<file path="src/rtl/uart_cmd_responder_pkg.sv">
// rtl/uart_cmd_responder_pkg.sv - frame constants, state encoding and status rule for the UART command responder
package uart_cmd_responder_pkg;

  localparam logic [7:0] SOF_REQ = 8'hA5;
  localparam logic [7:0] SOF_RSP = 8'h5A;

  localparam logic [7:0] CMD_WRITE = 8'h01;
  localparam logic [7:0] CMD_READ  = 8'h02;
  localparam logic [7:0] CMD_ECHO  = 8'h03;

  localparam logic [7:0] STATUS_OK       = 8'h00;
  localparam logic [7:0] STATUS_BAD_CHK  = 8'h01;
  localparam logic [7:0] STATUS_BAD_CMD  = 8'h02;
  localparam logic [7:0] STATUS_BAD_ADDR = 8'h03;

  localparam int REQ_LEN = 5;
  localparam int RSP_LEN = 4;

  typedef enum logic [3:0] {
    ST_IDLE,
    ST_GET_CMD,
    ST_GET_ADDR,
    ST_GET_DATA,
    ST_GET_CHK,
    ST_EXEC,
    ST_TX_ISSUE,
    ST_TX_GUARD,
    ST_TX_WAIT
  } state_t;

  // Checksum beats command, command beats address; echo never looks at the address.
  function automatic logic [7:0] calc_status(input logic [7:0] cmd, input logic [7:0] addr,
                                             input logic [7:0] data, input logic [7:0] chk,
                                             input int num_regs);
    if (chk != (cmd ^ addr ^ data))
      return STATUS_BAD_CHK;
    if (cmd != CMD_WRITE && cmd != CMD_READ && cmd != CMD_ECHO)
      return STATUS_BAD_CMD;
    if (cmd != CMD_ECHO && int'(addr) >= num_regs)
      return STATUS_BAD_ADDR;
    return STATUS_OK;
  endfunction

endpackage

</file>
<file path="src/rtl/uart_frame_timeout.sv">
// rtl/uart_frame_timeout.sv - loadable inter-byte down-counter with clear and expire strobe
module uart_frame_timeout #(
  parameter int TIMEOUT_CYCLES = 1000000
) (
  input  logic i_clk,
  input  logic i_reset,
  input  logic i_clr,
  input  logic i_en,
  output logic o_expire
);

  localparam int CW = (TIMEOUT_CYCLES > 2) ? $clog2(TIMEOUT_CYCLES) : 1;
  localparam logic [CW-1:0] LOAD_VAL = CW'(TIMEOUT_CYCLES - 1);

  logic [CW-1:0] r_cnt;

  always_ff @(posedge i_clk) begin
    if (i_reset || i_clr)
      r_cnt <= LOAD_VAL;
    else if (i_en && r_cnt != '0)
      r_cnt <= r_cnt - CW'(1);
  end

  // A clear in the expiring cycle wins, so a byte arriving right at the limit keeps the frame.
  assign o_expire = i_en && !i_clr && (r_cnt == '0);

endmodule

</file>
<file path="src/rtl/uart_cmd_responder.sv">
// rtl/uart_cmd_responder.sv - parses 5-byte request frames, runs the register op, returns a 4-byte response
module uart_cmd_responder
  import uart_cmd_responder_pkg::*;
#(
  parameter int NUM_REGS       = 16,
  parameter int TIMEOUT_CYCLES = 1000000,
  localparam int AW            = (NUM_REGS > 1) ? $clog2(NUM_REGS) : 1
) (
  input  logic          i_system_clk,
  input  logic          i_reset,
  input  logic          i_rx_complete,
  input  logic [7:0]    i_rx_data,
  input  logic [1:0]    i_rx_error_bit,
  input  logic          i_tx_busy,
  output logic [7:0]    o_tx_data,
  output logic          o_tx_wr_en,
  output logic          o_reg_wr_en,
  output logic [AW-1:0] o_reg_addr,
  output logic [7:0]    o_reg_wdata,
  input  logic [7:0]    i_reg_rdata,
  output logic          o_pkt_ok,
  output logic          o_pkt_err,
  output logic          o_timeout,
  output logic          o_busy
);

  state_t        r_state;
  logic [7:0]    r_cmd;
  logic [7:0]    r_addr;
  logic [7:0]    r_data;
  logic [7:0]    r_status;
  logic [7:0]    r_rdata;
  logic [1:0]    r_idx;
  logic [7:0]    r_tx_data;
  logic          r_tx_wr_en;
  logic          r_reg_wr_en;
  logic [AW-1:0] r_reg_addr;
  logic [7:0]    r_reg_wdata;
  logic          r_pkt_ok;
  logic          r_pkt_err;
  logic          r_timeout;

  logic       w_in_get;
  logic       w_byte_ok;
  logic       w_byte_bad;
  logic       w_expire;
  logic [7:0] w_status;
  logic [7:0] w_rsp_byte;

  assign w_in_get   = (r_state == ST_GET_CMD) || (r_state == ST_GET_ADDR) ||
                      (r_state == ST_GET_DATA) || (r_state == ST_GET_CHK);
  assign w_byte_ok  = i_rx_complete && (i_rx_error_bit == 2'b00);
  assign w_byte_bad = i_rx_complete && (i_rx_error_bit != 2'b00);
  assign w_status   = calc_status(r_cmd, r_addr, r_data, i_rx_data, NUM_REGS);

  always_comb begin
    w_rsp_byte = SOF_RSP;
    case (r_idx)
      2'd1:    w_rsp_byte = r_status;
      2'd2:    w_rsp_byte = r_rdata;
      2'd3:    w_rsp_byte = r_status ^ r_rdata;
      default: w_rsp_byte = SOF_RSP;
    endcase
  end

  uart_frame_timeout #(
    .TIMEOUT_CYCLES(TIMEOUT_CYCLES)
  ) u_timeout (
    .i_clk    (i_system_clk),
    .i_reset  (i_reset),
    .i_clr    (i_rx_complete || (r_state == ST_IDLE)),
    .i_en     (w_in_get),
    .o_expire (w_expire)
  );

  always_ff @(posedge i_system_clk) begin
    if (i_reset) begin
      r_state     <= ST_IDLE;
      r_cmd       <= '0;
      r_addr      <= '0;
      r_data      <= '0;
      r_status    <= '0;
      r_rdata     <= '0;
      r_idx       <= '0;
      r_tx_data   <= '0;
      r_tx_wr_en  <= 1'b0;
      r_reg_wr_en <= 1'b0;
      r_reg_addr  <= '0;
      r_reg_wdata <= '0;
      r_pkt_ok    <= 1'b0;
      r_pkt_err   <= 1'b0;
      r_timeout   <= 1'b0;
    end else begin
      r_tx_wr_en  <= 1'b0;
      r_reg_wr_en <= 1'b0;
      r_pkt_ok    <= 1'b0;
      r_pkt_err   <= 1'b0;
      r_timeout   <= 1'b0;
      case (r_state)
        ST_IDLE: begin
          if (w_byte_ok && i_rx_data == SOF_REQ)
            r_state <= ST_GET_CMD;
        end
        ST_GET_CMD, ST_GET_ADDR, ST_GET_DATA, ST_GET_CHK: begin
          if (w_byte_bad) begin
            r_pkt_err <= 1'b1;
            r_state   <= ST_IDLE;
          end else if (w_byte_ok) begin
            case (r_state)
              ST_GET_CMD: begin
                r_cmd   <= i_rx_data;
                r_state <= ST_GET_ADDR;
              end
              ST_GET_ADDR: begin
                r_addr     <= i_rx_data;
                r_reg_addr <= i_rx_data[AW-1:0];
                r_state    <= ST_GET_DATA;
              end
              ST_GET_DATA: begin
                r_data  <= i_rx_data;
                r_state <= ST_GET_CHK;
              end
              default: begin
                // Status is decided on the CHK byte so the write strobe and the
                // ok/err pulse land in the EXEC cycle itself.
                r_status <= w_status;
                if (w_status == STATUS_OK) begin
                  r_pkt_ok <= 1'b1;
                  if (r_cmd == CMD_WRITE) begin
                    r_reg_wr_en <= 1'b1;
                    r_reg_wdata <= r_data;
                  end
                end else begin
                  r_pkt_err <= 1'b1;
                end
                r_state <= ST_EXEC;
              end
            endcase
          end else if (w_expire) begin
            r_timeout <= 1'b1;
            r_state   <= ST_IDLE;
          end
        end
        ST_EXEC: begin
          if (r_status != STATUS_OK)
            r_rdata <= 8'h00;
          else if (r_cmd == CMD_READ)
            r_rdata <= i_reg_rdata;
          else if (r_cmd == CMD_ECHO)
            r_rdata <= r_data;
          else
            r_rdata <= 8'h00;
          r_idx   <= 2'd0;
          r_state <= ST_TX_ISSUE;
        end
        ST_TX_ISSUE: begin
          if (!i_tx_busy) begin
            r_tx_data  <= w_rsp_byte;
            r_tx_wr_en <= 1'b1;
            r_state    <= ST_TX_GUARD;
          end
        end
        ST_TX_GUARD: begin
          r_state <= ST_TX_WAIT;
        end
        ST_TX_WAIT: begin
          if (!i_tx_busy) begin
            if (r_idx == 2'(RSP_LEN - 1)) begin
              r_state <= ST_IDLE;
            end else begin
              r_idx   <= r_idx + 2'd1;
              r_state <= ST_TX_ISSUE;
            end
          end
        end
        default: r_state <= ST_IDLE;
      endcase
    end
  end

  assign o_tx_data   = r_tx_data;
  assign o_tx_wr_en  = r_tx_wr_en;
  assign o_reg_wr_en = r_reg_wr_en;
  assign o_reg_addr  = r_reg_addr;
  assign o_reg_wdata = r_reg_wdata;
  assign o_pkt_ok    = r_pkt_ok;
  assign o_pkt_err   = r_pkt_err;
  assign o_timeout   = r_timeout;
  assign o_busy      = (r_state != ST_IDLE);

endmodule

</file>
<file path="config.mk">
export PLATFORM = ihp-sg13g2
export DESIGN_NAME = uart_cmd_responder
export DESIGN_NICKNAME = d
export VERILOG_FILES = /design/src/rtl/uart_cmd_responder_pkg.sv /design/src/rtl/uart_frame_timeout.sv /design/src/rtl/uart_cmd_responder.sv
export SDC_FILE = /design/constraint.sdc
export NUM_CORES = 1
export LEC_CHECK = 0
export CAP_MARGIN = 0
export CORE_MARGIN = 24
export CORE_UTILIZATION = 45
export DETAILED_ROUTE_END_ITERATION = 8
export DONT_BUFFER_PORTS = 1
export SYNTH_ARGS = -nofsm -noshare
export SYNTH_HDL_FRONTEND = slang
export SYNTH_SLANG_ARGS = --single-unit
export TNS_END_PERCENT = 20
</file>
<file path="constraint.sdc">
create_clock -name i_system_clk -period 1.5 [get_ports i_system_clk]
set_input_delay 0.3 -clock i_system_clk [delete_from_list [all_inputs] [get_ports i_system_clk]]
set_output_delay 0.3 -clock i_system_clk [all_outputs]
set_load 0.01 [all_outputs]
</file>
==> results.cfg, run 1 <==
[timing]
tns_ns = 0
maxClockFrequency_ghz = 0.7188
period_needed_ns = 1.391
fin_skew_ns = 0.005029
timing.final.setup_violations = 0
tightest_slew_ns = 0.3568
drv_fanout = 1
finalCritPeriodShare_pct = 92.75
holdWs_ns = 0.03378
rsz0062_at_grt = no
relSlewSlack_pct = 85.77
maxSlewViolCount = 0
final-hold-violation-count = 0

[drt]
ant_nets = 0
via_per_inst = 5.756
drc = 0
via_count = 3402
routed_wl_mm = 14.50
drt_iter0_drc = 157
dr.pass1.iters = 4
wire_per_inst_um = 24.53

[worst_setup_path]
crit_path_end = u_timeout.r_cnt[18]
worst_ep_arrival_time_ns = 1.61
ff2ff_setup_slack_ns = 0.11
crit_type = flip-flop to flip-flop
critPathLaunchType = flip-flop
reg2reg_to = u_timeout.r_cnt[18]
r2r_start = u_timeout.r_cnt[3]
r2r_cells = 7
end_kind = flip-flop
critPathLaunch = u_timeout.r_cnt[3]
cp.required_ns = 1.71
worstPathMaxFanout = 6

[pwr]
p_leak_nw = 539.1
power_density_nw_per_um2 = 541.1
ir_drop_uv = 5502

[global_route]
antenna_found_initial = 0
grt_max_degree = 72
grt_pass1_wl_mm = 22.89
grt_usage_pct = 6.037
grt_pass1_vias = 3482
grt_overflow = 0

[floorplan]
rows = 34
fp.dieW_um = 182.0
start_util_pct = 46.91
die-area_um2 = 33110
die_h_um = 182.0
well_tap_count = 0
fp.coreArea_um2 = 17210
top_level_ports = 48

[placed_design]
dp_hpwl_mm = 11.07
io_buffer_count = 0
gp_congestion = 0.4859

[clocking]
tritoncts = built
cts.clk_slew.worst_paths_ns = 0.04
cts.sinks = 81
htree_levels = 4
numCtsBuffers = 17
clk_latency_ns = 0.33
cts-root-buf = buf_4
clock_tree.buffer_depth = 2

[hold_path]
holdCritPathClass = primary input to flip-flop
holdPathStages = 1

[synth]
synth_area_um2 = 8074
synthCells = 473
ys_ff_latch = 81
avgSynthCellArea_um2 = 17.07
ys_types = 34
yosys_warnings = 1
ys_seq_area_share_pct = 49.15

[final_layout]
postLayoutCoreUtil_pct = 52.99
final_cell_mix = 81 x dfrbpq_1, 81 x tiehi, 46 x nor2b_1, 42 x nor2_1, 40 x buf_1
drive_gt1_share_pct = 5.922
fin_nets = 600
area_growth_pct = 12.97
diodes = 0

[status]
outcome = finished with violations
violations = max-fanout violations

[run]
cap_violations = 0
-- cells in the mapped netlist --
cell / number / share of area (%)
nand2_2: 3 / 0.40
o21ai_1: 22 / 2.5
nor4_1: 9 / 1.2
mux2_1: 33 / 7.4
nor3_2: 1 / 0.20
and2_1: 3 / 0.34
nor2b_1: 47 / 5.3
xor2_1: 14 / 2.5
a221oi_1: 1 / 0.18
nand3b_1: 2 / 0.31
dfrbpq_1: 81 / 49
buf_2: 7 / 0.79
or4_1: 3 / 0.54
or2_1: 3 / 0.34
nand3_1: 25 / 2.8
nor4_2: 5 / 1.3
tiehi: 1 / 0.090
nor2_1: 42 / 3.8
and4_1: 2 / 0.36
a21o_1: 2 / 0.31
nor3_1: 16 / 1.8
a22oi_1: 10 / 1.3
buf_1: 26 / 2.3
a21oi_1: 25 / 2.8
nand2b_1: 3 / 0.34
and3_1: 3 / 0.47
buf_4: 4 / 0.72
xnor2_1: 22 / 4.0
inv_1: 7 / 0.47
nand2_1: 34 / 3.1
inv_2: 1 / 0.090
or3_1: 6 / 0.94
nand4_1: 7 / 0.94
buf_8: 3 / 0.88
-- worst min-delay path by stage --
stage,from,endpoint
floorplan,r_status[0],r_status[0]
global placement,r_status[0],r_status[0]
detailed placement,r_status[0],r_status[0]
CTS,i_rx_complete,o_timeout
global route,i_rx_data[2],r_cmd[2]
finish,i_reset,r_data[3]
-- what timing repair did --
action / in CTS / in global routing
hold endpoints to repair: 0 / 1
hold buffers: 0 / 1
endpoints found under the setup margin: 0 / 16
resized for setup: 0 / 5
setup buffers: 0 / 3
-- registers in the layout (all words and copies together) (netlist names) --
name,cells
o_pkt_err,1
r_rdata,8
r_data,8
o_tx_data,8
o_reg_wdata,8
o_pkt_ok,1
o_tx_wr_en,1
r_cmd,8
o_timeout,1
r_status,2
r_idx,2
r_addr,8
r_state,4
u_timeout.r_cnt,20
o_reg_wr_en,1
-- worst max-delay path, cell delays in order, from the launching register on --
cell and delay [ns]:
dfrbpq_1 0.20, nor4_1 0.25, buf_1 0.14, and2_1 0.15
nand2_2 0.10, or3_1 0.23, or4_1 0.17, nand3_1 0.04
-- stage by stage --
stage	area [um^2]	total power, mW	worst slack, ns	cells
global route	9121	5.137	0.001050	591
finish	9121	4.935	0.1088	591
CTS	9057	4.953	0.02497	587
global placement	8584	3.519	0.04099	555
detailed placement	8584	3.522	0.02970	555
floorplan	8655	3.448	0.1590	553
-- final cells by class --
class                      instances  area (um^2)
fill                             992         8090
clock buffer                      17        391.9
multi-input combinational        343         3689
tie                               81        587.9
clock inverter                    15        81.65
sequential                        81         3968
timing repair buffer              46        357.4
inverter                           8        45.36
-- cell families (layout without fill, tap and decap cells) --
logic type             after synthesis  in the layout  synth area share, %
multiplexers                        33             33                7.416
flip-flops                          81             81                49.15
XOR/XNOR                            36             36                6.472
other                                1             81              0.08989
AND/OR/NAND/NOR                    214            214                24.47
AO/OA/AOI/OAI                       60             60                7.119
buffers and inverters               48             86                5.281
-- per-layer routing --
layer	wire length [um]	global-route usage [%]	vias up	part of all wire, %
Metal4	239	0	3	1.6
Metal2	7969	15.07	1522	55
Metal1	-	-	1816	-
Metal5	7	0	-	0.048
Metal3	6283	9.667	61	43
-- power by group --
group / internal [mW] / total, mW / switching (mW)
clock network: 0.834 / 1.43 / 0.591
registers: 2.94 / 2.97 / 0.0353
logic: 0.215 / 0.538 / 0.322
(Power assumes the default switching activity.)
==> inputs of run 2 (changes only) <==
==> constraint.sdc (replaced) <==
create_clock -name i_system_clk -period 1.1 [get_ports i_system_clk]
set_input_delay 0.22 -clock i_system_clk [delete_from_list [all_inputs] [get_ports i_system_clk]]
set_output_delay 0.22 -clock i_system_clk [all_outputs]
set_load 0.01 [all_outputs]
==> results.cfg, run 2 (same netlist as run 1, synthesis figures left out) <==
[floorplan]
top_level_ports = 48
die_h_um = 182.0
die-area_um2 = 33110
fp.dieW_um = 182.0
well_tap_count = 0
rows = 34
fp.coreArea_um2 = 17210
start_util_pct = 46.91

[placed_design]
io_buffer_count = 0
gp_congestion = 0.4936
dp_hpwl_mm = 11.86
preCtsSetupSlack_ns = -0.2195

[final_layout]
drive_gt1_share_pct = 14.58
fin_nets = 695
largest_register_ffs = 20
top_register = u_timeout.r_cnt
postLayoutCoreUtil_pct = 59.68
area_growth_pct = 27.21
nFillCells = 899
final_common_cell = buf_1
diodes = 0
final_cell_mix = 101 x buf_1, 81 x tiehi, 66 x dfrbpq_1, 46 x nor2b_1, 35 x nor2_1

[worst_setup_path]
ff2ff_setup_slack_ns = -0.15
critPathLaunchType = flip-flop
worst_ep_arrival_time_ns = 1.47
path_cells = xor2_1 > xnor2_1 > nor4_2 > nand2_2 > buf_1 > buf_4 > or3_1 > nor2_2
end_kind = flip-flop
r2r_start = r_addr[2]
worst-path-buf-inv = 2
path_delay_family = simple AND/OR/NAND/NOR gates
crit_slowest_cell = dfrbpq_1
cp.required_ns = 1.31
crit_type = flip-flop to flip-flop
worstPathMaxFanout = 3
cp_slowest_stage_delay_ns = 0.20
critPathLaunch = r_addr[2]

[drt]
routed_wl_mm = 16.40
dr.pass1.iters = 4
wire_per_inst_um = 23.91
drt_iter0_drc = 203
via_count = 3767
drc = 0
via_per_inst = 5.491
ant_nets = 0

[global_route]
grt_pass1_vias = 3755
grt_usage_pct = 6.721
grt_max_degree = 30
grt_pass1_wl_mm = 25.34
grt_overflow = 0
antenna_found_initial = 0

[pwr]
total_power_mw = 7.166
p_leak_nw = 488.8
ir_drop_uv = 8906
power_density_nw_per_um2 = 697.7

[timing]
tns_ns = -3.423
rsz0062_at_grt = yes
finalCritPeriodShare_pct = 113.9
timing.final.setup_violations = 53
period_needed_ns = 1.253
holdWs_ns = 0.01398
tightest_slew_ns = 0.2371
maxSlewViolCount = 0
drv_fanout = 1
fin_skew_ns = 0.004480
final-hold-violation-count = 0
layout_setup_ws_ns = -0.1534
relSlewSlack_pct = 90.54
maxClockFrequency_ghz = 0.7979

[status]
outcome = finished with violations
violations = max-fanout violations, negative setup slack

[hold_path]
holdCritPathClass = primary input to flip-flop
hp-start = i_rx_data[4]

[clocking]
cts.clk_slew.worst_paths_ns = 0.04
tritoncts = built
cts-root-buf = buf_4
numCtsBuffers = 17
clock_tree.buffer_depth = 2
cts.sinks = 81
htree_levels = 4
clk_latency_ns = 0.34

[run]
cap_violations = 0
## run 2: cell count changes in the layout (fill, tap and decap cells not counted), sizes merged
| cell | delta |
|---|---|
| buf | +86 |
| dlygate4sd3 | +9 |
## run 2: power by group
group,switching [mW],internal [mW],total [mW]
Combinational,0.589,0.537,1.13
Clock,0.835,1.14,1.97
Sequential,0.0521,4.01,4.07
Total,1.48,5.69,7.17
## run 2: cell type report
type	instances	area, um^2	share of cell area [%]
Sequential cell	81	3995	38.90
Multi-Input combinational cell	343	3854	37.52
Timing Repair Buffer	141	1314	12.79
Tie cell	81	587.9	5.723
Clock buffer	17	391.9	3.816
Clock inverter	15	81.65	0.7949
Inverter	8	47.17	0.4593
## run 2: through the flow
stage | area (um^2) | cells
5_1_grt | 10270 | 686
2_1_floorplan | 8711 | 553
3_3_place_gp | 9246 | 627
4_1_cts | 10080 | 673
3_5_place_dp | 9246 | 627
6_report | 10270 | 686
## run 2: what timing repair did
action / CTS / global route
pin swaps: 18 / 19
hold buffers: 10 / 0
resized for setup: 37 / 20
setup endpoints to repair: 65 / 78
endpoints found under the hold margin: 35 / 0
setup buffers: 5 / 6
cloned: 0 / 0
## run 2: final timing paths
check	cells after the start	endpoint
hold reg to reg	2	o_tx_data[2]
setup / recovery	8	o_reg_wr_en
setup reg to reg	8	o_reg_wr_en
hold / removal	2	r_cmd[4]
## run 2: layer usage
metal   routed length, um  track usage (%)  up-vias
Metal5                 21                0        -
Metal4                583                0        5
Metal3               6534            9.958       89
Metal2               9264            17.81     1658
Metal1                  -                -     2015
